$ cat src/rtl/pcie_mrd_splitter_pkg.sv
// Shared types and constants for the MRd request splitter: read-request size limits,
// the 4KB boundary, FSM state encoding and the request descriptor struct.
package pcie_mrd_splitter_pkg;

   localparam int MAX_READ_REQ_SIZE = 512;
   localparam int PCIE_4KB_BOUNDARY = 4096;

   typedef enum logic {
      ST_IDLE  = 1'b0,
      ST_SPLIT = 1'b1
   } split_state_e;

   // Descriptor body; the tag is carried separately because its width is a module parameter.
   typedef struct packed {
      logic [63:0] addr;
      logic [9:0]  len_dw;
      logic        fmt4dw;
      logic [3:0]  first_be;
      logic [3:0]  last_be;
   } mrd_req_t;

   // Bytes in the next request: min(remaining, MRRS, distance to the next 4KB boundary).
   // addr_lo must be DW aligned and rem_clamp already limited to 4096.
   function automatic logic [12:0] calc_chunk(input logic [11:0] addr_lo,
                                              input logic [12:0] rem_clamp);
      logic [12:0] to_boundary;
      logic [12:0] chunk;
      to_boundary = 13'(PCIE_4KB_BOUNDARY) - {1'b0, addr_lo};
      chunk       = 13'(MAX_READ_REQ_SIZE);
      if (to_boundary < chunk) chunk = to_boundary;
      if (rem_clamp < chunk)   chunk = rem_clamp;
      return chunk;
   endfunction

endpackage

$ cat src/rtl/pcie_mrd_splitter_if.sv
// Command and request-descriptor bus of the MRd splitter. The slave modport is the
// splitter's view; the master modport is the DMA engine / header builder side.
interface pcie_mrd_splitter_if #(
   parameter int LEN_W = 20,
   parameter int TAG_W = 8
);
   logic             cmd_valid_i;
   logic             cmd_ready_o;
   logic [63:0]      cmd_addr_i;
   logic [LEN_W-1:0] cmd_len_i;

   logic             mrd_valid_o;
   logic             mrd_ready_i;
   logic [63:0]      mrd_addr_o;
   logic [9:0]       mrd_len_dw_o;
   logic             mrd_4dw_o;
   logic [3:0]       mrd_first_be_o;
   logic [3:0]       mrd_last_be_o;
   logic [TAG_W-1:0] mrd_tag_o;
   logic             mrd_last_o;

   logic             tag_release_i;

   modport slave (
      input  cmd_valid_i, cmd_addr_i, cmd_len_i, mrd_ready_i, tag_release_i,
      output cmd_ready_o, mrd_valid_o, mrd_addr_o, mrd_len_dw_o, mrd_4dw_o,
             mrd_first_be_o, mrd_last_be_o, mrd_tag_o, mrd_last_o
   );

   modport master (
      output cmd_valid_i, cmd_addr_i, cmd_len_i, mrd_ready_i, tag_release_i,
      input  cmd_ready_o, mrd_valid_o, mrd_addr_o, mrd_len_dw_o, mrd_4dw_o,
             mrd_first_be_o, mrd_last_be_o, mrd_tag_o, mrd_last_o
   );

endinterface

$ cat src/rtl/pcie_tag_alloc.sv
// Tag counter for MRd requests plus an optional outstanding-request limiter, enabled by
// defining PCIE_MRD_TAG_LIMIT_EN; without it the release input is ignored and full_o is 0.
module pcie_tag_alloc #(
   parameter int TAG_W    = 8,
   parameter int NUM_TAGS = 32
) (
   input  logic             clk,
   input  logic             rst,
   input  logic             req_fire_i,
   input  logic             release_i,
   output logic [TAG_W-1:0] tag_o,
   output logic             full_o
);

   logic [TAG_W-1:0] tag_q, tag_d;

   always_comb begin
      tag_d = tag_q;
      if (req_fire_i) tag_d = tag_q + 1'b1;
   end

   always_ff @(posedge clk) begin
      if (rst) tag_q <= '0;
      else     tag_q <= tag_d;
   end

   assign tag_o = tag_q;

`ifdef PCIE_MRD_TAG_LIMIT_EN
   localparam int CNT_W = $clog2(NUM_TAGS + 1);

   logic [CNT_W-1:0] cnt_q, cnt_d;
   logic             rel_ok;

   // A release against an empty count is dropped, so it cannot cancel a same-cycle request.
   always_comb begin
      rel_ok = release_i && (cnt_q != '0);
      cnt_d  = cnt_q;
      if (req_fire_i && !rel_ok)      cnt_d = cnt_q + 1'b1;
      else if (!req_fire_i && rel_ok) cnt_d = cnt_q - 1'b1;
   end

   always_ff @(posedge clk) begin
      if (rst) cnt_q <= '0;
      else     cnt_q <= cnt_d;
   end

   assign full_o = (cnt_q == CNT_W'(NUM_TAGS));
`else
   logic unused_release;
   assign unused_release = release_i;
   assign full_o         = 1'b0;
`endif

endmodule

$ cat src/rtl/pcie_mrd_splitter.sv
// Splits DMA read commands into MRd descriptors of at most 512B that never cross a 4KB
// boundary. Optional outstanding-tag limit via PCIE_MRD_TAG_LIMIT_EN (see pcie_tag_alloc).
module pcie_mrd_splitter
   import pcie_mrd_splitter_pkg::*;
#(
   parameter int LEN_W    = 20,
   parameter int TAG_W    = 8,
   parameter int NUM_TAGS = 32
) (
   input logic                 clk,
   input logic                 rst,
   pcie_mrd_splitter_if.slave  bus
);

   split_state_e     state_q, state_d;
   logic             cmd_ready_q, cmd_ready_d;
   logic             valid_q, valid_d;
   mrd_req_t         req_q, req_d;
   logic             last_q, last_d;
   // Address and byte count of whatever follows the descriptor currently presented.
   logic [63:0]      addr_q, addr_d;
   logic [LEN_W-1:0] rem_q, rem_d;

   logic             cmd_fire;
   logic             mrd_fire;
   logic             mrd_valid;
   logic             tag_full;
   logic [TAG_W-1:0] tag_cur;

   logic [63:0]      src_addr;
   logic [LEN_W-1:0] src_rem;
   logic [12:0]      rem_clamp;
   logic [12:0]      chunk;
   logic [63:0]      nxt_addr;
   logic [LEN_W-1:0] nxt_rem;
   mrd_req_t         nxt_req;

   logic             unused_lsbs;
   assign unused_lsbs = ^{bus.cmd_addr_i[1:0], bus.cmd_len_i[1:0]};

   assign mrd_valid = valid_q & ~tag_full;
   assign cmd_fire  = bus.cmd_valid_i & cmd_ready_q;
   assign mrd_fire  = mrd_valid & bus.mrd_ready_i;

   pcie_tag_alloc #(
      .TAG_W    (TAG_W),
      .NUM_TAGS (NUM_TAGS)
   ) u_tag_alloc (
      .clk        (clk),
      .rst        (rst),
      .req_fire_i (mrd_fire),
      .release_i  (bus.tag_release_i),
      .tag_o      (tag_cur),
      .full_o     (tag_full)
   );

   // The first chunk comes straight from the command; later ones from the running state.
   always_comb begin
      if (state_q == ST_IDLE) begin
         src_addr = {bus.cmd_addr_i[63:2], 2'b00};
         src_rem  = {bus.cmd_len_i[LEN_W-1:2], 2'b00};
      end else begin
         src_addr = addr_q;
         src_rem  = rem_q;
      end

      if (src_rem >= LEN_W'(PCIE_4KB_BOUNDARY)) rem_clamp = 13'(PCIE_4KB_BOUNDARY);
      else                                      rem_clamp = src_rem[12:0];

      chunk    = calc_chunk(src_addr[11:0], rem_clamp);
      nxt_addr = src_addr + 64'(chunk);
      nxt_rem  = src_rem - LEN_W'(chunk);

      nxt_req.addr     = src_addr;
      nxt_req.len_dw   = 10'(chunk[12:2]);
      nxt_req.fmt4dw   = |src_addr[63:32];
      nxt_req.first_be = 4'hF;
      nxt_req.last_be  = (chunk == 13'd4) ? 4'h0 : 4'hF;
   end

   always_comb begin
      state_d     = state_q;
      cmd_ready_d = cmd_ready_q;
      valid_d     = valid_q;
      req_d       = req_q;
      last_d      = last_q;
      addr_d      = addr_q;
      rem_d       = rem_q;

      case (state_q)
         ST_IDLE: begin
            // Zero-length commands are consumed here without leaving IDLE.
            if (cmd_fire && (src_rem != '0)) begin
               state_d     = ST_SPLIT;
               cmd_ready_d = 1'b0;
               valid_d     = 1'b1;
               req_d       = nxt_req;
               last_d      = (nxt_rem == '0);
               addr_d      = nxt_addr;
               rem_d       = nxt_rem;
            end
         end
         ST_SPLIT: begin
            if (mrd_fire) begin
               if (last_q) begin
                  state_d     = ST_IDLE;
                  cmd_ready_d = 1'b1;
                  valid_d     = 1'b0;
                  req_d       = '0;
                  last_d      = 1'b0;
                  addr_d      = '0;
                  rem_d       = '0;
               end else begin
                  req_d  = nxt_req;
                  last_d = (nxt_rem == '0);
                  addr_d = nxt_addr;
                  rem_d  = nxt_rem;
               end
            end
         end
         default: begin
            state_d     = ST_IDLE;
            cmd_ready_d = 1'b1;
            valid_d     = 1'b0;
         end
      endcase
   end

   always_ff @(posedge clk) begin
      if (rst) begin
         state_q     <= ST_IDLE;
         cmd_ready_q <= 1'b1;
         valid_q     <= 1'b0;
         req_q       <= '0;
         last_q      <= 1'b0;
         addr_q      <= '0;
         rem_q       <= '0;
      end else begin
         state_q     <= state_d;
         cmd_ready_q <= cmd_ready_d;
         valid_q     <= valid_d;
         req_q       <= req_d;
         last_q      <= last_d;
         addr_q      <= addr_d;
         rem_q       <= rem_d;
      end
   end

   assign bus.cmd_ready_o    = cmd_ready_q;
   assign bus.mrd_valid_o    = mrd_valid;
   assign bus.mrd_addr_o     = req_q.addr;
   assign bus.mrd_len_dw_o   = req_q.len_dw;
   assign bus.mrd_4dw_o      = req_q.fmt4dw;
   assign bus.mrd_first_be_o = req_q.first_be;
   assign bus.mrd_last_be_o  = req_q.last_be;
   assign bus.mrd_tag_o      = tag_cur;
   assign bus.mrd_last_o     = last_q;

endmodule

$ cat src/flat_wrapper.sv
// flat-port wrapper written by rule: the top's interface ports become plain ports
module pcie_mrd_splitter_flat import pcie_mrd_splitter_pkg::*;
#(
   parameter int LEN_W    = 20,
   parameter int TAG_W    = 8,
   parameter int NUM_TAGS = 32
)
  (clk, rst, bus_cmd_valid_i, bus_cmd_addr_i, bus_cmd_len_i, bus_mrd_ready_i, bus_tag_release_i, bus_cmd_ready_o, bus_mrd_valid_o, bus_mrd_addr_o, bus_mrd_len_dw_o, bus_mrd_4dw_o, bus_mrd_first_be_o, bus_mrd_last_be_o, bus_mrd_tag_o, bus_mrd_last_o);
  pcie_mrd_splitter_if #(.LEN_W(LEN_W), .TAG_W(TAG_W)) bus_i ();
  input logic clk;
  input logic rst;
  input wire logic [$bits(bus_i.cmd_valid_i)-1:0] bus_cmd_valid_i;
  input wire logic [$bits(bus_i.cmd_addr_i)-1:0] bus_cmd_addr_i;
  input wire logic [$bits(bus_i.cmd_len_i)-1:0] bus_cmd_len_i;
  input wire logic [$bits(bus_i.mrd_ready_i)-1:0] bus_mrd_ready_i;
  input wire logic [$bits(bus_i.tag_release_i)-1:0] bus_tag_release_i;
  output wire logic [$bits(bus_i.cmd_ready_o)-1:0] bus_cmd_ready_o;
  output wire logic [$bits(bus_i.mrd_valid_o)-1:0] bus_mrd_valid_o;
  output wire logic [$bits(bus_i.mrd_addr_o)-1:0] bus_mrd_addr_o;
  output wire logic [$bits(bus_i.mrd_len_dw_o)-1:0] bus_mrd_len_dw_o;
  output wire logic [$bits(bus_i.mrd_4dw_o)-1:0] bus_mrd_4dw_o;
  output wire logic [$bits(bus_i.mrd_first_be_o)-1:0] bus_mrd_first_be_o;
  output wire logic [$bits(bus_i.mrd_last_be_o)-1:0] bus_mrd_last_be_o;
  output wire logic [$bits(bus_i.mrd_tag_o)-1:0] bus_mrd_tag_o;
  output wire logic [$bits(bus_i.mrd_last_o)-1:0] bus_mrd_last_o;
  assign bus_i.cmd_valid_i = bus_cmd_valid_i;
  assign bus_i.cmd_addr_i = bus_cmd_addr_i;
  assign bus_i.cmd_len_i = bus_cmd_len_i;
  assign bus_i.mrd_ready_i = bus_mrd_ready_i;
  assign bus_i.tag_release_i = bus_tag_release_i;
  assign bus_cmd_ready_o = bus_i.cmd_ready_o;
  assign bus_mrd_valid_o = bus_i.mrd_valid_o;
  assign bus_mrd_addr_o = bus_i.mrd_addr_o;
  assign bus_mrd_len_dw_o = bus_i.mrd_len_dw_o;
  assign bus_mrd_4dw_o = bus_i.mrd_4dw_o;
  assign bus_mrd_first_be_o = bus_i.mrd_first_be_o;
  assign bus_mrd_last_be_o = bus_i.mrd_last_be_o;
  assign bus_mrd_tag_o = bus_i.mrd_tag_o;
  assign bus_mrd_last_o = bus_i.mrd_last_o;
  pcie_mrd_splitter #(.LEN_W(LEN_W), .TAG_W(TAG_W), .NUM_TAGS(NUM_TAGS)) u_core (.clk(clk), .rst(rst), .bus(bus_i));
endmodule
$ cat config.mk
export PLATFORM = asap7
export DESIGN_NAME = pcie_mrd_splitter_flat
export DESIGN_NICKNAME = d
export VERILOG_FILES = /design/src/rtl/pcie_mrd_splitter_pkg.sv /design/src/rtl/pcie_mrd_splitter_if.sv /design/src/rtl/pcie_tag_alloc.sv /design/src/rtl/pcie_mrd_splitter.sv /design/src/flat_wrapper.sv
export SDC_FILE = /design/constraint.sdc
export NUM_CORES = 1
export LEC_CHECK = 0
export ABC_AREA = 1
export BUFFER_PORTS_ARGS = -buffer_cell BUFx3_ASAP7_75t_R
export CELL_PAD_IN_SITES_DETAIL_PLACEMENT = 2
export CELL_PAD_IN_SITES_GLOBAL_PLACEMENT = 2
export CORE_MARGIN = 2
export CORE_UTILIZATION = 37
export CORNER = TC
export DETAILED_ROUTE_END_ITERATION = 16
export PLACE_DENSITY_LB_ADDON = 0.1
export SYNTH_ARGS = -nofsm -noshare
export SYNTH_HDL_FRONTEND = slang
export SYNTH_SLANG_ARGS = --single-unit
$ cat constraint.sdc
# times in ps, capacitances in fF
create_clock -name clk -period 900 [get_ports clk]
set_clock_uncertainty 20 [all_clocks]
set_input_delay 90 -clock clk [delete_from_list [all_inputs] [get_ports clk]]
set_output_delay 90 -clock clk [all_outputs]
set_load 2 [all_outputs]
# ---- Yosys cells after proc, flatten, opt, wreduce, memory -nomap -nowiden
# Cells that the tools add are included.
dict set report word_totals {
  reg_bits 179
  inputBits 89
}
dict set report op_classes {
  magnitude_cmp 3
  add_sub_neg 4
  eq_ne 4
  n_reduce_logical 6
  n_mux 34
  bitwise_logic 3
}
# cell n
set ops {}
lappend ops {{2-to-1 mux 64 bit} 4}
lappend ops {{2-to-1 mux 83 bit} 3}
lappend ops {{case mux 83 bit (2 select lines)} 1}
lappend ops {{case mux 64 bit (2 select lines)} 1}
lappend ops {{2-to-1 mux 20 bit} 4}
lappend ops {{adder 64 x 13 -> 64 bit} 1}
lappend ops {{case mux 20 bit (2 select lines)} 1}
lappend ops {{2-to-1 mux 13 bit} 3}
lappend ops {{OR reduction 32 bit} 1}
lappend ops {{>= comparator 20 x 13 -> 1 bit (second input constant)} 1}
lappend ops {{logical NOT 20 bit} 1}
lappend ops {{nonzero test 20 bit} 1}
lappend ops {{subtractor 20 x 13 -> 20 bit} 1}
lappend ops {{equality test 13 x 3 -> 1 bit (second input constant)} 1}
lappend ops {{< comparator 13 x 10 -> 1 bit (second input constant)} 1}
lappend ops {{< comparator 13 bit} 1}
lappend ops {{subtractor 13 x 12 -> 13 bit (first input constant)} 1}
lappend ops {{2-to-1 mux 1 bit} 12}
lappend ops {{adder 8 x 1 -> 8 bit (second input constant)} 1}
lappend ops {{case mux 1 bit (2 select lines)} 4}
lappend ops {{inequality test 2 bit (second input constant)} 3}
lappend ops {{2-to-1 mux 4 bit} 1}
lappend ops {{AND reduction 3 bit} 1}
lappend ops {{bitwise AND 1 bit} 2}
lappend ops {{other kinds (3)} 3}

# ---- Logic depth before layout (Yosys ltp)
# Gate-level depths: netlist of run 1.
dict set report depth {
  ltp_word 11
  ltp_mapped 32
  mapped_depth_nobuf 29
}

# ---- Cells and area by module
# From an unflattened synthesis of run 1, not the netlist that was laid out.
dict set report unflattened {
  cells_unflattened 1792
  area_unflattened_um2 196.830
}
# module n_inst cells_per_inst seq_area_each_um2 area_each_um2
set by_module_without_submodules {}
lappend by_module_without_submodules {pcie_mrd_splitter 1 1740 47.531 190.546}
lappend by_module_without_submodules {pcie_tag_alloc 1 52 2.333 6.284}

# ---- Worst setup path after synthesis of run 1
# No wires, ideal clock.
dict set report synth_timing {
  kind {flip-flop to flip-flop}
  startpoint {reg u_core.state_q}
  endpoint {reg u_core.addr_q[34]}
  path_slack_ps 124.1
  path_stages_with_launch 31
  arrival_time_ps 734.4
  synth_period_minus_slack_ps 775.9
  setup_ps 21.5
  cell_sequence {DFFHQNx1 BUFx6f BUFx4f AOI21x1 INVx1 NAND2x1 NOR3x1 AOI21x1 BUFx6f AOI21x1 INVx1 NOR3x1 NAND3x1 NOR2x2 NOR2x2 NAND2x1 NAND2x1 AND2x2 INVx1 FAx1 INVx1 AOI21x1 NAND2x1 NOR2x1 OAI21x1 AOI21x1 NAND3x2 NOR2x2 AND3x1 NOR2x1 AOI21x1}
}
dict set report synth_via {
  elab_chain_cells 10
}
# item line
set synth_rtl {}
lappend synth_rtl {{start, declared} pcie_mrd_splitter.sv:15} ;# split_state_e state_q, state_d;
lappend synth_rtl {{start signal, assigned} pcie_mrd_splitter.sv:139} ;# state_q <= state_d;
lappend synth_rtl {{2-to-1 mux 64 bit} pcie_mrd_splitter.sv:59} ;# if (state_q == ST_IDLE) begin
lappend synth_rtl {{subtractor 13 x 12 -> 13 bit} pcie_mrd_splitter_pkg.sv:28} ;# to_boundary = 13'(PCIE_4KB_BOUNDARY) - {1'b0, addr_lo};
lappend synth_rtl {{< comparator 13 x 10 -> 1 bit} pcie_mrd_splitter_pkg.sv:30} ;# if (to_boundary < chunk) chunk = to_boundary;
lappend synth_rtl {{2-to-1 mux 13 bit} pcie_mrd_splitter_pkg.sv:30}
lappend synth_rtl {{< comparator 13 bit} pcie_mrd_splitter_pkg.sv:31} ;# if (rem_clamp < chunk) chunk = rem_clamp;
lappend synth_rtl {{2-to-1 mux 13 bit} pcie_mrd_splitter_pkg.sv:31}
lappend synth_rtl {{adder 64 x 13 -> 64 bit} pcie_mrd_splitter.sv:71} ;# nxt_addr = src_addr + 64'(chunk);
lappend synth_rtl {{2-to-1 mux 64 bit} pcie_mrd_splitter.sv:105} ;# if (last_q) begin
lappend synth_rtl {{2-to-1 mux 64 bit} pcie_mrd_splitter.sv:104} ;# if (mrd_fire) begin
lappend synth_rtl {{case mux 64 bit (2 select lines)} pcie_mrd_splitter.sv:90} ;# case (state_q)
lappend synth_rtl {{end signal, assigned} pcie_mrd_splitter.sv:144} ;# addr_q <= addr_d;
lappend synth_rtl {{end, declared} pcie_mrd_splitter.sv:21} ;# logic [63:0] addr_q, addr_d;
# Parallel ways exist; a longest one is shown, timed or not. The select of a mux whose other input is x is not followed.
# A chain may end at the register's enable or synchronous reset.

# ---- Worst setup path after layout of run 1
dict set report layout_timing {
  startpoint {reg u_core.state_q}
  endpoint {reg u_core.addr_q[50]}
}
# Same word-level chain as after synthesis.

==> load_flow_metrics.sql, run 1 <==
INSERT INTO impl_metrics (metric_group, metric, value, unit) VALUES
('status', 'status', 'completed', ''),
('pwr', 'power_report.internal_total', '0.557', 'mW'),
('place', 'dpl-instance-area', '222', 'µm²'),
('critical_path', 'crit_path_end_kind', 'flip-flop', ''),
('clock_tree', 'cts_max_level', '4', ''),
('grt', 'grtUsageTotal', '9.78', '%'),
('die', 'design.die.area', '762', 'µm²'),
('critical_path', 'worst-setup-path-type', 'reg2reg', ''),
('logic_synthesis', 'synth_top_cells_by_count', 'INVx1_ASAP7_75t_R (283), NOR2x1_ASAP7_75t_R (235), AND2x2_ASAP7_75t_R (190)', ''),
('die', 'start_util', '37.7', '%'),
('pwr', 'power.static_leakage', '221', 'nW'),
('clock_tree', 'worstSkewPairLatency', '86', 'ps'),
('logic_synthesis', 'post-synth-top-count-cell', 'INVx1_ASAP7_75t_R', ''),
('critical_path', 'crit_path_max_incr_delay', '73', 'ps'),
('logic_synthesis', 'ys_top_cells_by_area', 'DFFHQNx1_ASAP7_75t_R (24%), NOR2x1_ASAP7_75t_R (10%), AOI21x1_ASAP7_75t_R (8.2%)', ''),
('timing', 'hold_violations', '0', ''),
('logic_synthesis', 'syn_avg_cell_area', '0.110', 'µm²'),
('pwr', 'max-vdd-ir-drop', '1700', 'µV'),
('timing', 'slew_violations', '0', ''),
('grt', 'global_route_wire_length_before_repair', '9240', 'µm'),
('die', 'placeableCoreArea', '547', 'µm²'),
('drt', 'iteration_0_drc_markers', '233', ''),
('logic_synthesis', 'yosysTopAreaCell', 'DFFHQNx1_ASAP7_75t_R', ''),
('critical_path', 'cell_with_the_biggest_individual_delay_on_the_critical_path', 'DFFHQNx3_ASAP7_75t_R', ''),
('critical_path', 'cp_data_arrival_time', '902', 'ps'),
('logic_synthesis', 'dominant_synthesized_flop_cell', 'DFFHQNx1_ASAP7_75t_R', ''),
('layout', 'growth_of_design_area_from_synthesis_to_finish', '13.8', '%'),
('layout', 'antenna_cells', '0', ''),
('flow_run', 'maxCapViolations', '0', ''),
('drt', 'drt-vias-per-instance', '7.35', ''),
('clock_tree', 'clock_path_buffers', '2', ''),
('worst_hold_path', 'worst_hold_path_type', 'in2reg', ''),
('timing', 'grt_setup_unrepaired', 'no', ''),
('grt', 'gr-total-overflow', '0', ''),
('logic_synthesis', 'ys_types', '41', ''),
('grt', 'grt_start_max_net_pins', '112', ''),
('clock_tree', 'tritoncts', 'done', ''),
('die', 'die_h', '27.6', 'µm'),
('pwr', 'net_switching_power_of_the_design', '0.295', 'mW'),
('place', 'dp_worst_setup_slack', '-16.4', 'ps'),
('timing', 'setup_viol', '0', ''),
('clock_tree', 'root_buffer', 'BUFx8_ASAP7_75t_R', ''),
('die', 'row_count', '86', ''),
('critical_path', 'worstPathRequired', '941', 'ps'),
('place', 'io_buffer_count', '175', ''),
('timing', 'timing.max_slew.rel_slack', '13.2', '%'),
('timing', 'fmax', '1.16', 'GHz'),
('drt', 'vias', '16400', ''),
('timing', 'worst-slew-pin-transition', '278', 'ps'),
('layout', 'final_cell_area', '235', 'µm²'),
('logic_synthesis', 'synth_top_area_share', '24.2', '%'),
('logic_synthesis', 'postSynth.asyncResetShare', '0', '%'),
('timing', 'finalWorstSetupSlack', '39.1', 'ps'),
('die', 'die_width', '27.6', 'µm'),
('logic_synthesis', 'seq_cells_post_synth', '171', ''),
('logic_synthesis', 'ys.warnings.count', '1', ''),
('pwr', 'logic_gate_share_of_total_power', '33.6', '%'),
('layout', 'layout-drive-gt1-share', '31.8', '%'),
('layout', 'multi_input_logic_area', '137', 'µm²'),
('pwr', 'seq_power_share', '31.5', '%'),
('timing', 'post-route-period-util', '95.7', '%'),
('die', 'boundaryPins', '183', ''),
('drt', 'antenna_left', '0', ''),
('logic_synthesis', 'netlist_instances', '1882', ''),
('layout', 'seq_area', '49.9', 'µm²'),
('pwr', 'power_switching_share', '34.6', '%'),
('layout', 'final_net_count', '2138', ''),
('critical_path', 'cp-start-kind', 'flip-flop', ''),
('logic_synthesis', 'syn_area', '206', 'µm²'),
('timing', 'hold-worst-slack', '32.5', 'ps'),
('place', 'dp_hpwl', '4830', 'µm');
worst max-delay path, delay by kind of cell (launching register included):
kind	cells	cell delay [ps]
and+or+nand+nor	15	379
AOI/OAI and AO/OA	8	181
buffers and inverters	5	128
DFF	1	73
adders and majority gates	1	24
power by group through the flow:
stage | Sequential, mW | Combinational [mW] | Clock [mW]
2_1_floorplan | 0.274 | 0.233 | 0
3_3_place_gp | 0.275 | 0.283 | 0
3_5_place_dp | 0.276 | 0.286 | 0
4_1_cts | 0.269 | 0.287 | 0.302
5_1_grt | 0.270 | 0.302 | 0.309
6_report | 0.269 | 0.286 | 0.297
state kept, by name, summed over array words and instances (netlist names), 8 cells and up:
register	cells
u_core.rem_q	20
u_core.addr_q	64
u_core.bus.mrd_addr_o	64
u_core.bus.mrd_len_dw_o	8
u_core.u_tag_alloc.tag_o	8
area by class of cell:
cell class	count	share of cell area [%]
Sequential cell	171	21.3
Tap cell	172	2.14
Tie cell	2	0.0373
Multi-Input combinational cell	1336	58.2
Clock buffer	24	3.23
Timing Repair Buffer	230	8.87
Clock inverter	8	0.820
Inverter	289	5.46
stage by stage:
step | setup TNS, ps | std cells
6_report | 0 | 2232
5_1_grt | 0 | 2232
4_1_cts | 0 | 2206
2_1_floorplan | 0 | 1883
3_3_place_gp | 0 | 2174
3_5_place_dp | -108 | 2174
cells in the final DEF, fill, tap and decap left out, types with 8 or more instances in the layout:
cell type and n:
AND2x2_ASAP7_75t_R 190, AND3x1_ASAP7_75t_R 78, AND4x1_ASAP7_75t_R 12, AND5x1_ASAP7_75t_R 8, AO21x1_ASAP7_75t_R 91, AO32x1_ASAP7_75t_R 28, AOI21x1_ASAP7_75t_R 145, AOI22x1_ASAP7_75t_R 18
BUFx16f_ASAP7_75t_R 16, BUFx3_ASAP7_75t_R 220, BUFx6f_ASAP7_75t_R 8, DFFHQNx1_ASAP7_75t_R 170, INVx1_ASAP7_75t_R 279, INVx2_ASAP7_75t_R 8, NAND2x1_ASAP7_75t_R 160, NAND2x2_ASAP7_75t_R 24
NAND3x1_ASAP7_75t_R 38, NOR2x1_ASAP7_75t_R 233, NOR2x2_ASAP7_75t_R 16, NOR3x1_ASAP7_75t_R 19, OA21x2_ASAP7_75t_R 99, OAI21x1_ASAP7_75t_R 78, OR2x2_ASAP7_75t_R 23, OR3x1_ASAP7_75t_R 28
XOR2x2_ASAP7_75t_R 18
worst paths after layout:
check	from	to	depth (start not counted)	slack [ps]
setup / recovery	u_core.state_q	u_core.addr_q[50]	29	39
hold / removal	rst	u_core.state_q	2	33
setup reg to reg	u_core.state_q	u_core.addr_q[50]	29	39
hold reg to reg	u_core.u_tag_alloc.tag_o[3]	u_core.u_tag_alloc.tag_o[3]	1	43
layer usage:
metal,GRT usage (%),wire length (µm)
M2,24.4,2880
M3,17.5,2680
M4,3.72,542
M5,2.07,155
M6,0,0
M7,0.0877,6
timing repair:
item,in CTS,in global routing
gates cloned,0,0
setup endpoints to repair,22,38
setup buffers,0,26
pin swaps,0,13
gates resized for setup,2,5
hold buffers,0,0
kinds of logic after synthesis:
| group | synth area share [%] |
|---|---|
| fa+ha+maj | 0.389 |
| xor+xnor | 1.55 |
| buf+inv | 9.68 |
| flops | 24.2 |
| other cells | 0.0212 |
| simple gates | 39.1 |
| compound gates | 25.0 |
No activity file was read; power rests on OpenSTA's default activity.
==> inputs of run 2 (changes only) <==
--- a/config.mk
+++ b/config.mk
@@ -7,11 +7,13 @@
 export LEC_CHECK = 0
 export ABC_AREA = 1
 export BUFFER_PORTS_ARGS = -buffer_cell BUFx3_ASAP7_75t_R
+export CAP_MARGIN = 30
 export CELL_PAD_IN_SITES_DETAIL_PLACEMENT = 2
 export CELL_PAD_IN_SITES_GLOBAL_PLACEMENT = 2
-export CORE_MARGIN = 2
+export CORE_MARGIN = 2.5
 export CORE_UTILIZATION = 37
 export CORNER = TC
+export CTS_CLUSTER_DIAMETER = 15
 export DETAILED_ROUTE_END_ITERATION = 16
 export PLACE_DENSITY_LB_ADDON = 0.1
 export SYNTH_ARGS = -nofsm -noshare
==> run 2 against run 1 <==
Against the previous run: via count increased by 0.63%; largest power group is now combinational cells; clock-buffer cell count shrank 1; die area is 7.4% higher; critical path depth decreased by 3; core utilization fell by 0.20 points; final cell count down 0.27%; first-iteration DRC count is 23% lower; global-route usage down 0.62 points; total power down 0.96%.
==> load_flow_metrics.sql, run 2 (synthesized netlist as in run 1, its figures left out) <==
INSERT INTO impl_metrics (metric_group, metric, value, unit) VALUES
('status', 'status', 'completed', ''),
('die', 'start_util', '37.7', '%'),
('die', 'die_width', '28.6', 'µm'),
('timing', 'setup_tns', '0', 'ps'),
('drt', 'vias', '16500', ''),
('place', 'dp_hpwl', '4890', 'µm'),
('flow_run', 'maxCapViolations', '0', ''),
('clock_tree', 'cts-buffers-inserted', '17', ''),
('grt', 'gr-total-overflow', '0', ''),
('timing', 'post-route-period-util', '96.2', '%'),
('layout', 'growth_of_design_area_from_synthesis_to_finish', '13.3', '%'),
('drt', 'wl_m3', '2760', 'µm'),
('timing', 'setup_viol', '0', ''),
('clock_tree', 'root_buffer', 'BUFx8_ASAP7_75t_R', ''),
('timing', 'finalWorstSetupSlack', '34.2', 'ps'),
('timing', 'grt_setup_unrepaired', 'yes', ''),
('drt', 'drt_first_pass_iters', '6', ''),
('drt', 'iteration_0_drc_markers', '180', ''),
('layout', 'final_cell_area', '234', 'µm²'),
('die', 'row_count', '86', ''),
('drt', 'm2_length', '2860', 'µm'),
('grt', 'first_global_vias', '15800', ''),
('layout', 'final_cell_mix', 'INVx1_ASAP7_75t_R (280), NOR2x1_ASAP7_75t_R (234), BUFx3_ASAP7_75t_R (214)', ''),
('clock_tree', 'worstSkewPairLatency', '88', 'ps'),
('critical_path', 'critical_path_peak_fanout', '16', ''),
('layout', 'layout-drive-gt1-share', '31.4', '%'),
('clock_tree', 'tritoncts', 'done', ''),
('pwr', 'power.static_leakage', '219', 'nW'),
('layout', 'antenna_cells', '0', ''),
('grt', 'grtUsageTotal', '9.16', '%'),
('critical_path', 'crit_path_end_kind', 'flip-flop', ''),
('drt', 'm4WireLength', '546', 'µm'),
('critical_path', 'cp_data_arrival_time', '906', 'ps'),
('layout', 'fillerInstances', '3680', ''),
('pwr', 'powerDensity', '3610', 'mW/mm²'),
('timing', 'period_needed', '866', 'ps'),
('layout', 'final_net_count', '2132', ''),
('clock_tree', 'cts.sinks', '171', ''),
('pwr', 'p_total', '0.845', 'mW'),
('critical_path', 'worst-setup-path-type', 'reg2reg', ''),
('place', 'gp_congestion', '0.594', ''),
('drt', 'antenna_left', '0', ''),
('place', 'dp_worst_setup_slack', '23.3', 'ps'),
('pwr', 'max-vdd-ir-drop', '1170', 'µV'),
('timing', 'fmax', '1.16', 'GHz'),
('die', 'die_h', '28.6', 'µm'),
('place', 'dpl-instance-area', '223', 'µm²'),
('die', 'boundaryPins', '183', ''),
('timing', 'hold_violations', '0', ''),
('drt', 'detail_route.wirelength', '6310', 'µm'),
('drt', 'drc', '0', ''),
('critical_path', 'cp-start-kind', 'flip-flop', ''),
('die', 'design.die.area', '819', 'µm²'),
('drt', 'detail_route.wl_per_cell', '2.84', 'µm'),
('clock_tree', 'cts_max_level', '4', ''),
('clock_tree', 'cts.reportedPaths.clkPinSlew', '15', 'ps'),
('timing', 'slew_violations', '0', ''),
('worst_hold_path', 'worst_hold_path_type', 'in2reg', ''),
('clock_tree', 'clock_path_buffers', '2', ''),
('die', 'placeableCoreArea', '547', 'µm²'),
('place', 'io_buffer_count', '175', ''),
('layout', 'mostFrequentLayoutCell', 'INVx1_ASAP7_75t_R', ''),
('timing', 'worst-slew-pin-transition', '217', 'ps'),
('timing', 'timing.max_slew.rel_slack', '32.3', '%'),
('grt', 'grt_start_max_net_pins', '112', ''),
('critical_path', 'worstPathRequired', '940', 'ps'),
('drt', 'drt-vias-per-instance', '7.41', ''),
('timing', 'hold-worst-slack', '32.4', 'ps'),
('grt', 'global_route_wire_length_before_repair', '9370', 'µm');
[run 2: changes by cell type in the layout (fill, tap and decap cells not counted), moves of 2 or more]
cell / previous run / this run
NAND2x2_ASAP7_75t_R: 24 / 22
BUFx3_ASAP7_75t_R: 220 / 214
INVx5_ASAP7_75t_R: 0 / 2
NAND2x1_ASAP7_75t_R: 160 / 162
[run 2: cell type report]
cell class                 instances  area [µm²]  area share [%]
tap                              172        5.02            2.15
clock buffer                      23        7.10            3.04
tie                                2      0.0875          0.0374
sequential                       171        49.9            21.4
inverter                         289        12.8            5.47
multi-input combinational       1336         136            58.4
clock inverter                     9        1.81           0.774
timing repair buffer             224        20.5            8.79
[run 2: final timing paths]
| path | start | to | slack (ps) | depth (start not counted) |
|---|---|---|---|---|
| max | u_core.state_q | u_core.addr_q[53] | 34 | 26 |
| min | bus_mrd_ready_i | u_core.u_tag_alloc.tag_o[0] | 32 | 3 |
| max reg2reg | u_core.state_q | u_core.addr_q[53] | 34 | 26 |
| min reg2reg | u_core.u_tag_alloc.tag_o[3] | u_core.u_tag_alloc.tag_o[3] | 43 | 1 |
[run 2: timing repair]
| item | CTS | global route |
|---|---|---|
| setup buffers | 0 | 16 |
| setup endpoints to repair | 0 | 34 |
| hold buffers | 0 | 0 |
| gates resized for setup | 0 | 4 |
[run 2: per-stage QoR]
step                utilization, %  instances
floorplan                        -       1883
global placement              40.8       2177
detailed placement            40.8       2177
CTS                           42.4       2209
global route                  42.7       2226
finish                        42.7       2226
[run 2: per-layer routing]
metal  GRT usage, %  share of wire, %
M4             3.52               8.6
M7                0                 0
M5             1.88               2.3
M3             16.7                44
M2             22.5                45
M6                0                 0
[run 2: power breakdown]
part           leakage, nW  internal, mW  switching (mW)
logic                  168         0.116           0.172
clock network         12.5         0.176           0.112
registers             38.1         0.256          0.0124
[run 2: worst max-delay path, cell delays in order (launching register included)]
cell and delay [ps]:
DFFHQNx3_ASAP7_75t_R 84, BUFx6f_ASAP7_75t_R 36, INVx1_ASAP7_75t_R 22, NAND2x1_ASAP7_75t_R 22, NAND2x2_ASAP7_75t_R 30, NAND2x1_ASAP7_75t_R 19, NOR3x1_ASAP7_75t_R 32, AOI21x1_ASAP7_75t_R 30
BUFx6f_ASAP7_75t_R 37, AOI21x1_ASAP7_75t_R 17, NOR2x1_ASAP7_75t_R 27, NOR2x2_ASAP7_75t_R 19, AOI21x1_ASAP7_75t_R 14, OAI21x1_ASAP7_75t_R 60, OAI21x1_ASAP7_75t_R 40, NAND2x1_ASAP7_75t_R 40
AND2x2_ASAP7_75t_R 32, NOR2x1_ASAP7_75t_R 21, NOR2x1_ASAP7_75t_R 32, AOI21x1_ASAP7_75t_R 16, INVx1_ASAP7_75t_R 20, AO21x1_ASAP7_75t_R 28, NAND2x2_ASAP7_75t_R 19, AOI21x1_ASAP7_75t_R 43
NAND2x1_ASAP7_75t_R 24, OR2x2_ASAP7_75t_R 29, AOI21x1_ASAP7_75t_R 11
==> inputs of run 3 (changes only) <==
--- a/config.mk
+++ b/config.mk
@@ -5,13 +5,13 @@
 export SDC_FILE = /design/constraint.sdc
 export NUM_CORES = 1
 export LEC_CHECK = 0
-export ABC_AREA = 1
 export BUFFER_PORTS_ARGS = -buffer_cell BUFx3_ASAP7_75t_R
 export CAP_MARGIN = 30
 export CELL_PAD_IN_SITES_DETAIL_PLACEMENT = 2
 export CELL_PAD_IN_SITES_GLOBAL_PLACEMENT = 2
+export CORE_ASPECT_RATIO = 0.5
 export CORE_MARGIN = 2.5
-export CORE_UTILIZATION = 37
+export CORE_UTILIZATION = 38
 export CORNER = TC
 export CTS_CLUSTER_DIAMETER = 15
 export DETAILED_ROUTE_END_ITERATION = 16
==> run 3 against run 2 <==
Against the previous run: first-iteration DRC count up 25%; worst setup slack about the same; sequential power is 2% lower; largest power group is now clock; sequential share of layout area up 3.1 points; die area is 11% lower.
==> load_flow_metrics.sql, run 3 <==
INSERT INTO impl_metrics (metric_group, metric, value, unit) VALUES
('status', 'status', 'completed', ''),
('logic_synthesis', 'ys_types', '44', ''),
('drt', 'drt_first_pass_iters', '4', ''),
('clock_tree', 'tritoncts', 'done', ''),
('logic_synthesis', 'dominant_synthesized_flop_cell', 'DFFHQNx1_ASAP7_75t_R', ''),
('timing', 'setup_tns', '0', 'ps'),
('place', 'dp_hpwl', '4110', 'µm'),
('timing', 'hold-worst-slack', '24.9', 'ps'),
('timing', 'grt_setup_unrepaired', 'no', ''),
('clock_tree', 'cts.sinks', '171', ''),
('clock_tree', 'cts-buffers-inserted', '17', ''),
('logic_synthesis', 'netlist_instances', '1486', ''),
('logic_synthesis', 'synth_top_area_share', '27.8', '%'),
('logic_synthesis', 'syn_avg_cell_area', '0.121', 'µm²'),
('timing', 'slew_violations', '0', ''),
('die', 'die_width', '35.7', 'µm'),
('drt', 'm4WireLength', '254', 'µm'),
('drt', 'drt-vias-per-instance', '8.19', ''),
('clock_tree', 'cts.reportedPaths.clkPinSlew', '16', 'ps'),
('drt', 'antenna_left', '0', ''),
('critical_path', 'cp-start-kind', 'flip-flop', ''),
('grt', 'gr-usage-m4', '1.68', '%'),
('worst_hold_path', 'worst_hold_path_type', 'in2reg', ''),
('die', 'boundaryPins', '183', ''),
('logic_synthesis', 'post-synth-top-count-cell', 'INVx1_ASAP7_75t_R', ''),
('pwr', 'powerDensity', '3780', 'mW/mm²'),
('place', 'dp_worst_setup_slack', '25.5', 'ps'),
('logic_synthesis', 'syn_area', '180', 'µm²'),
('drt', 'iteration_0_drc_markers', '225', ''),
('die', 'start_util', '38.7', '%'),
('layout', 'antenna_cells', '0', ''),
('critical_path', 'ff_to_ff_path_depth', '21', ''),
('layout', 'layout-drive-gt1-share', '37.1', '%'),
('worst_hold_path', 'holdPathStages', '3', ''),
('drt', 'wl_m3', '2760', 'µm'),
('layout', 'multi_input_logic_area', '114', 'µm²'),
('place', 'gp_congestion', '0.577', ''),
('grt', 'first_global_vias', '14200', ''),
('layout', 'fillerInstances', '2949', ''),
('critical_path', 'worst-setup-path-type', 'reg2reg', ''),
('clock_tree', 'cts-hold-fix-buffers', '0', ''),
('pwr', 'power.static_leakage', '185', 'nW'),
('place', 'io_buffer_count', '175', ''),
('layout', 'growth_of_design_area_from_synthesis_to_finish', '13.4', '%'),
('timing', 'post-route-period-util', '96.2', '%'),
('pwr', 'seq_power_share', '34.3', '%'),
('drt', 'detail_route.wirelength', '5430', 'µm'),
('grt', 'grtUsagem2', '18.6', '%'),
('grt', 'grtUsageTotal', '8.77', '%'),
('critical_path', 'worstPathRequired', '940', 'ps'),
('timing', 'fmax', '1.16', 'GHz'),
('grt', 'gr-max-usage-layer', 'M3', ''),
('timing', 'worst-slew-pin-transition', '267', 'ps'),
('logic_synthesis', 'seq_cells_post_synth', '171', ''),
('timing', 'period_needed', '866', 'ps'),
('pwr', 'p_total', '0.771', 'mW'),
('drt', 'm2_length', '2110', 'µm'),
('pwr', 'power_switching_share', '33.9', '%'),
('logic_synthesis', 'postSynth.asyncResetShare', '0', '%'),
('drt', 'detail_route.wl_per_cell', '3.07', 'µm'),
('timing', 'hold_violations', '0', ''),
('die', 'row_count', '56', ''),
('grt', 'global_route_wire_length_before_repair', '8060', 'µm'),
('critical_path', 'crit_path_end_kind', 'flip-flop', ''),
('timing', 'finalWorstSetupSlack', '34.2', 'ps'),
('layout', 'final_net_count', '1705', ''),
('timing', 'timing.max_slew.rel_slack', '16.7', '%'),
('grt', 'grt_util_m3', '19.0', '%'),
('layout', 'seq_area', '49.9', 'µm²'),
('flow_run', 'maxCapViolations', '0', ''),
('die', 'design.die.area', '728', 'µm²'),
('clock_tree', 'root_buffer', 'BUFx8_ASAP7_75t_R', ''),
('pwr', 'clock_power_share', '35.4', '%'),
('grt', 'gr-total-overflow', '0', ''),
('timing', 'setup_viol', '0', ''),
('layout', 'mostFrequentLayoutCell', 'BUFx3_ASAP7_75t_R', ''),
('critical_path', 'critical_path_peak_fanout', '20', ''),
('clock_tree', 'cts_max_level', '4', ''),
('logic_synthesis', 'yosysTopAreaCell', 'DFFHQNx1_ASAP7_75t_R', ''),
('clock_tree', 'worstSkewPairLatency', '83', 'ps'),
('clock_tree', 'clock_path_buffers', '2', ''),
('logic_synthesis', 'synth_top_cells_by_count', 'INVx1_ASAP7_75t_R (174), DFFHQNx1_ASAP7_75t_R (171), AND2x2_ASAP7_75t_R (126)', ''),
('drt', 'drc', '0', ''),
('die', 'placeableCoreArea', '464', 'µm²'),
('logic_synthesis', 'ys_top_cells_by_area', 'DFFHQNx1_ASAP7_75t_R (28%), XNOR2x2_ASAP7_75t_R (6.2%), AND2x2_ASAP7_75t_R (6.1%)', ''),
('pwr', 'net_switching_power_of_the_design', '0.261', 'mW'),
('pwr', 'logic_gate_share_of_total_power', '30.4', '%'),
('critical_path', 'cp_data_arrival_time', '906', 'ps'),
('logic_synthesis', 'ys.warnings.count', '1', ''),
('grt', 'grt_start_max_net_pins', '89', ''),
('pwr', 'max-vdd-ir-drop', '1630', 'µV'),
('drt', 'vias', '14500', ''),
('logic_synthesis', 'seq_area_frac_synth', '27.8', '%'),
('pwr', 'power_report.internal_total', '0.509', 'mW'),
('layout', 'final_cell_mix', 'BUFx3_ASAP7_75t_R (207), INVx1_ASAP7_75t_R (173), DFFHQNx1_ASAP7_75t_R (170)', ''),
('die', 'die_h', '20.4', 'µm');
## run 3: changes by cell type in the layout (fill, tap and decap cells not counted), sizes merged, moves of 58 or more
cell,previous run,this run
NOR2,249,73
AOI21,145,15
INV,294,180
NAND2,184,99
XNOR2,2,72
AND2,192,131
OAI22,7,66
OR3,28,86
## run 3: stage by stage
stage               instances  cell area, µm²  util (%)
floorplan                1487             180         -
global placement         1727             194      41.7
detailed placement       1728             194      41.8
CTS                      1760             203      43.8
global route             1768             204      43.9
finish                   1768             204      43.9
## run 3: per-layer routing
metal	vias up	share of wire (%)
M1	5397	-
M2	8291	39
M3	591	51
M4	205	4.7
M5	2	5.6
M6	0	0
M7	-	0
## run 3: final timing paths
check / startpoint / end / slack, ps
max reg2reg: u_core.state_q / u_core.bus.mrd_last_o / 34
max: u_core.state_q / u_core.bus.mrd_last_o / 34
min reg2reg: u_core.addr_q[26] / u_core.addr_q[26] / 31
min: bus_mrd_ready_i / u_core.u_tag_alloc.tag_o[0] / 25
## run 3: cell type report
cell class / instances / area share, %
Multi-Input combinational cell: 1036 / 55.9
Timing Repair Buffer: 211 / 9.26
Sequential cell: 171 / 24.5
Clock buffer: 19 / 2.92
Tie cell: 2 / 0.0429
Clock inverter: 13 / 1.57
Tap cell: 141 / 2.02
Inverter: 175 / 3.77
## run 3: power groups by stage
stage | Clock [mW] | Sequential [mW] | Combinational, mW
floorplan | 0 | 0.270 | 0.190
global placement | 0 | 0.271 | 0.230
detailed placement | 0 | 0.272 | 0.233
CTS | 0.276 | 0.265 | 0.234
global route | 0.283 | 0.265 | 0.246
finish | 0.273 | 0.264 | 0.234
## run 3: logic make-up after synthesis
kind of cell,share of synthesized area (%)
fa+ha+maj,1.25
flops,27.8
buf+inv,8.82
simple gates,27.1
other cells,0.0243
xor+xnor,7.34
compound gates,27.7
## run 3: critical path, cell delays in order (launching register included)
cell and delay [ps]:
DFFHQNx3_ASAP7_75t_R 82, BUFx6f_ASAP7_75t_R 36, BUFx3_ASAP7_75t_R 37, OR3x1_ASAP7_75t_R 42
AO21x2_ASAP7_75t_R 36, OR3x1_ASAP7_75t_R 39, AND3x1_ASAP7_75t_R 26, OR5x1_ASAP7_75t_R 49
OR4x1_ASAP7_75t_R 42, OAI21x1_ASAP7_75t_R 26, OAI21x1_ASAP7_75t_R 24, AND2x2_ASAP7_75t_R 37
FAx1_ASAP7_75t_R 43, INVx1_ASAP7_75t_R 20, AOI21x1_ASAP7_75t_R 16, AO21x1_ASAP7_75t_R 26
XOR2x2_ASAP7_75t_R 31, OR5x1_ASAP7_75t_R 44, OR4x1_ASAP7_75t_R 39, OR4x1_ASAP7_75t_R 42
OR5x1_ASAP7_75t_R 56, OAI22x1_ASAP7_75t_R 18
## run 3: timing repair
item                       in CTS  in global routing
hold endpoints to repair        0                  0
setup buffers                   0                  8
setup endpoints to repair       0                  6
resized for setup               0                  1
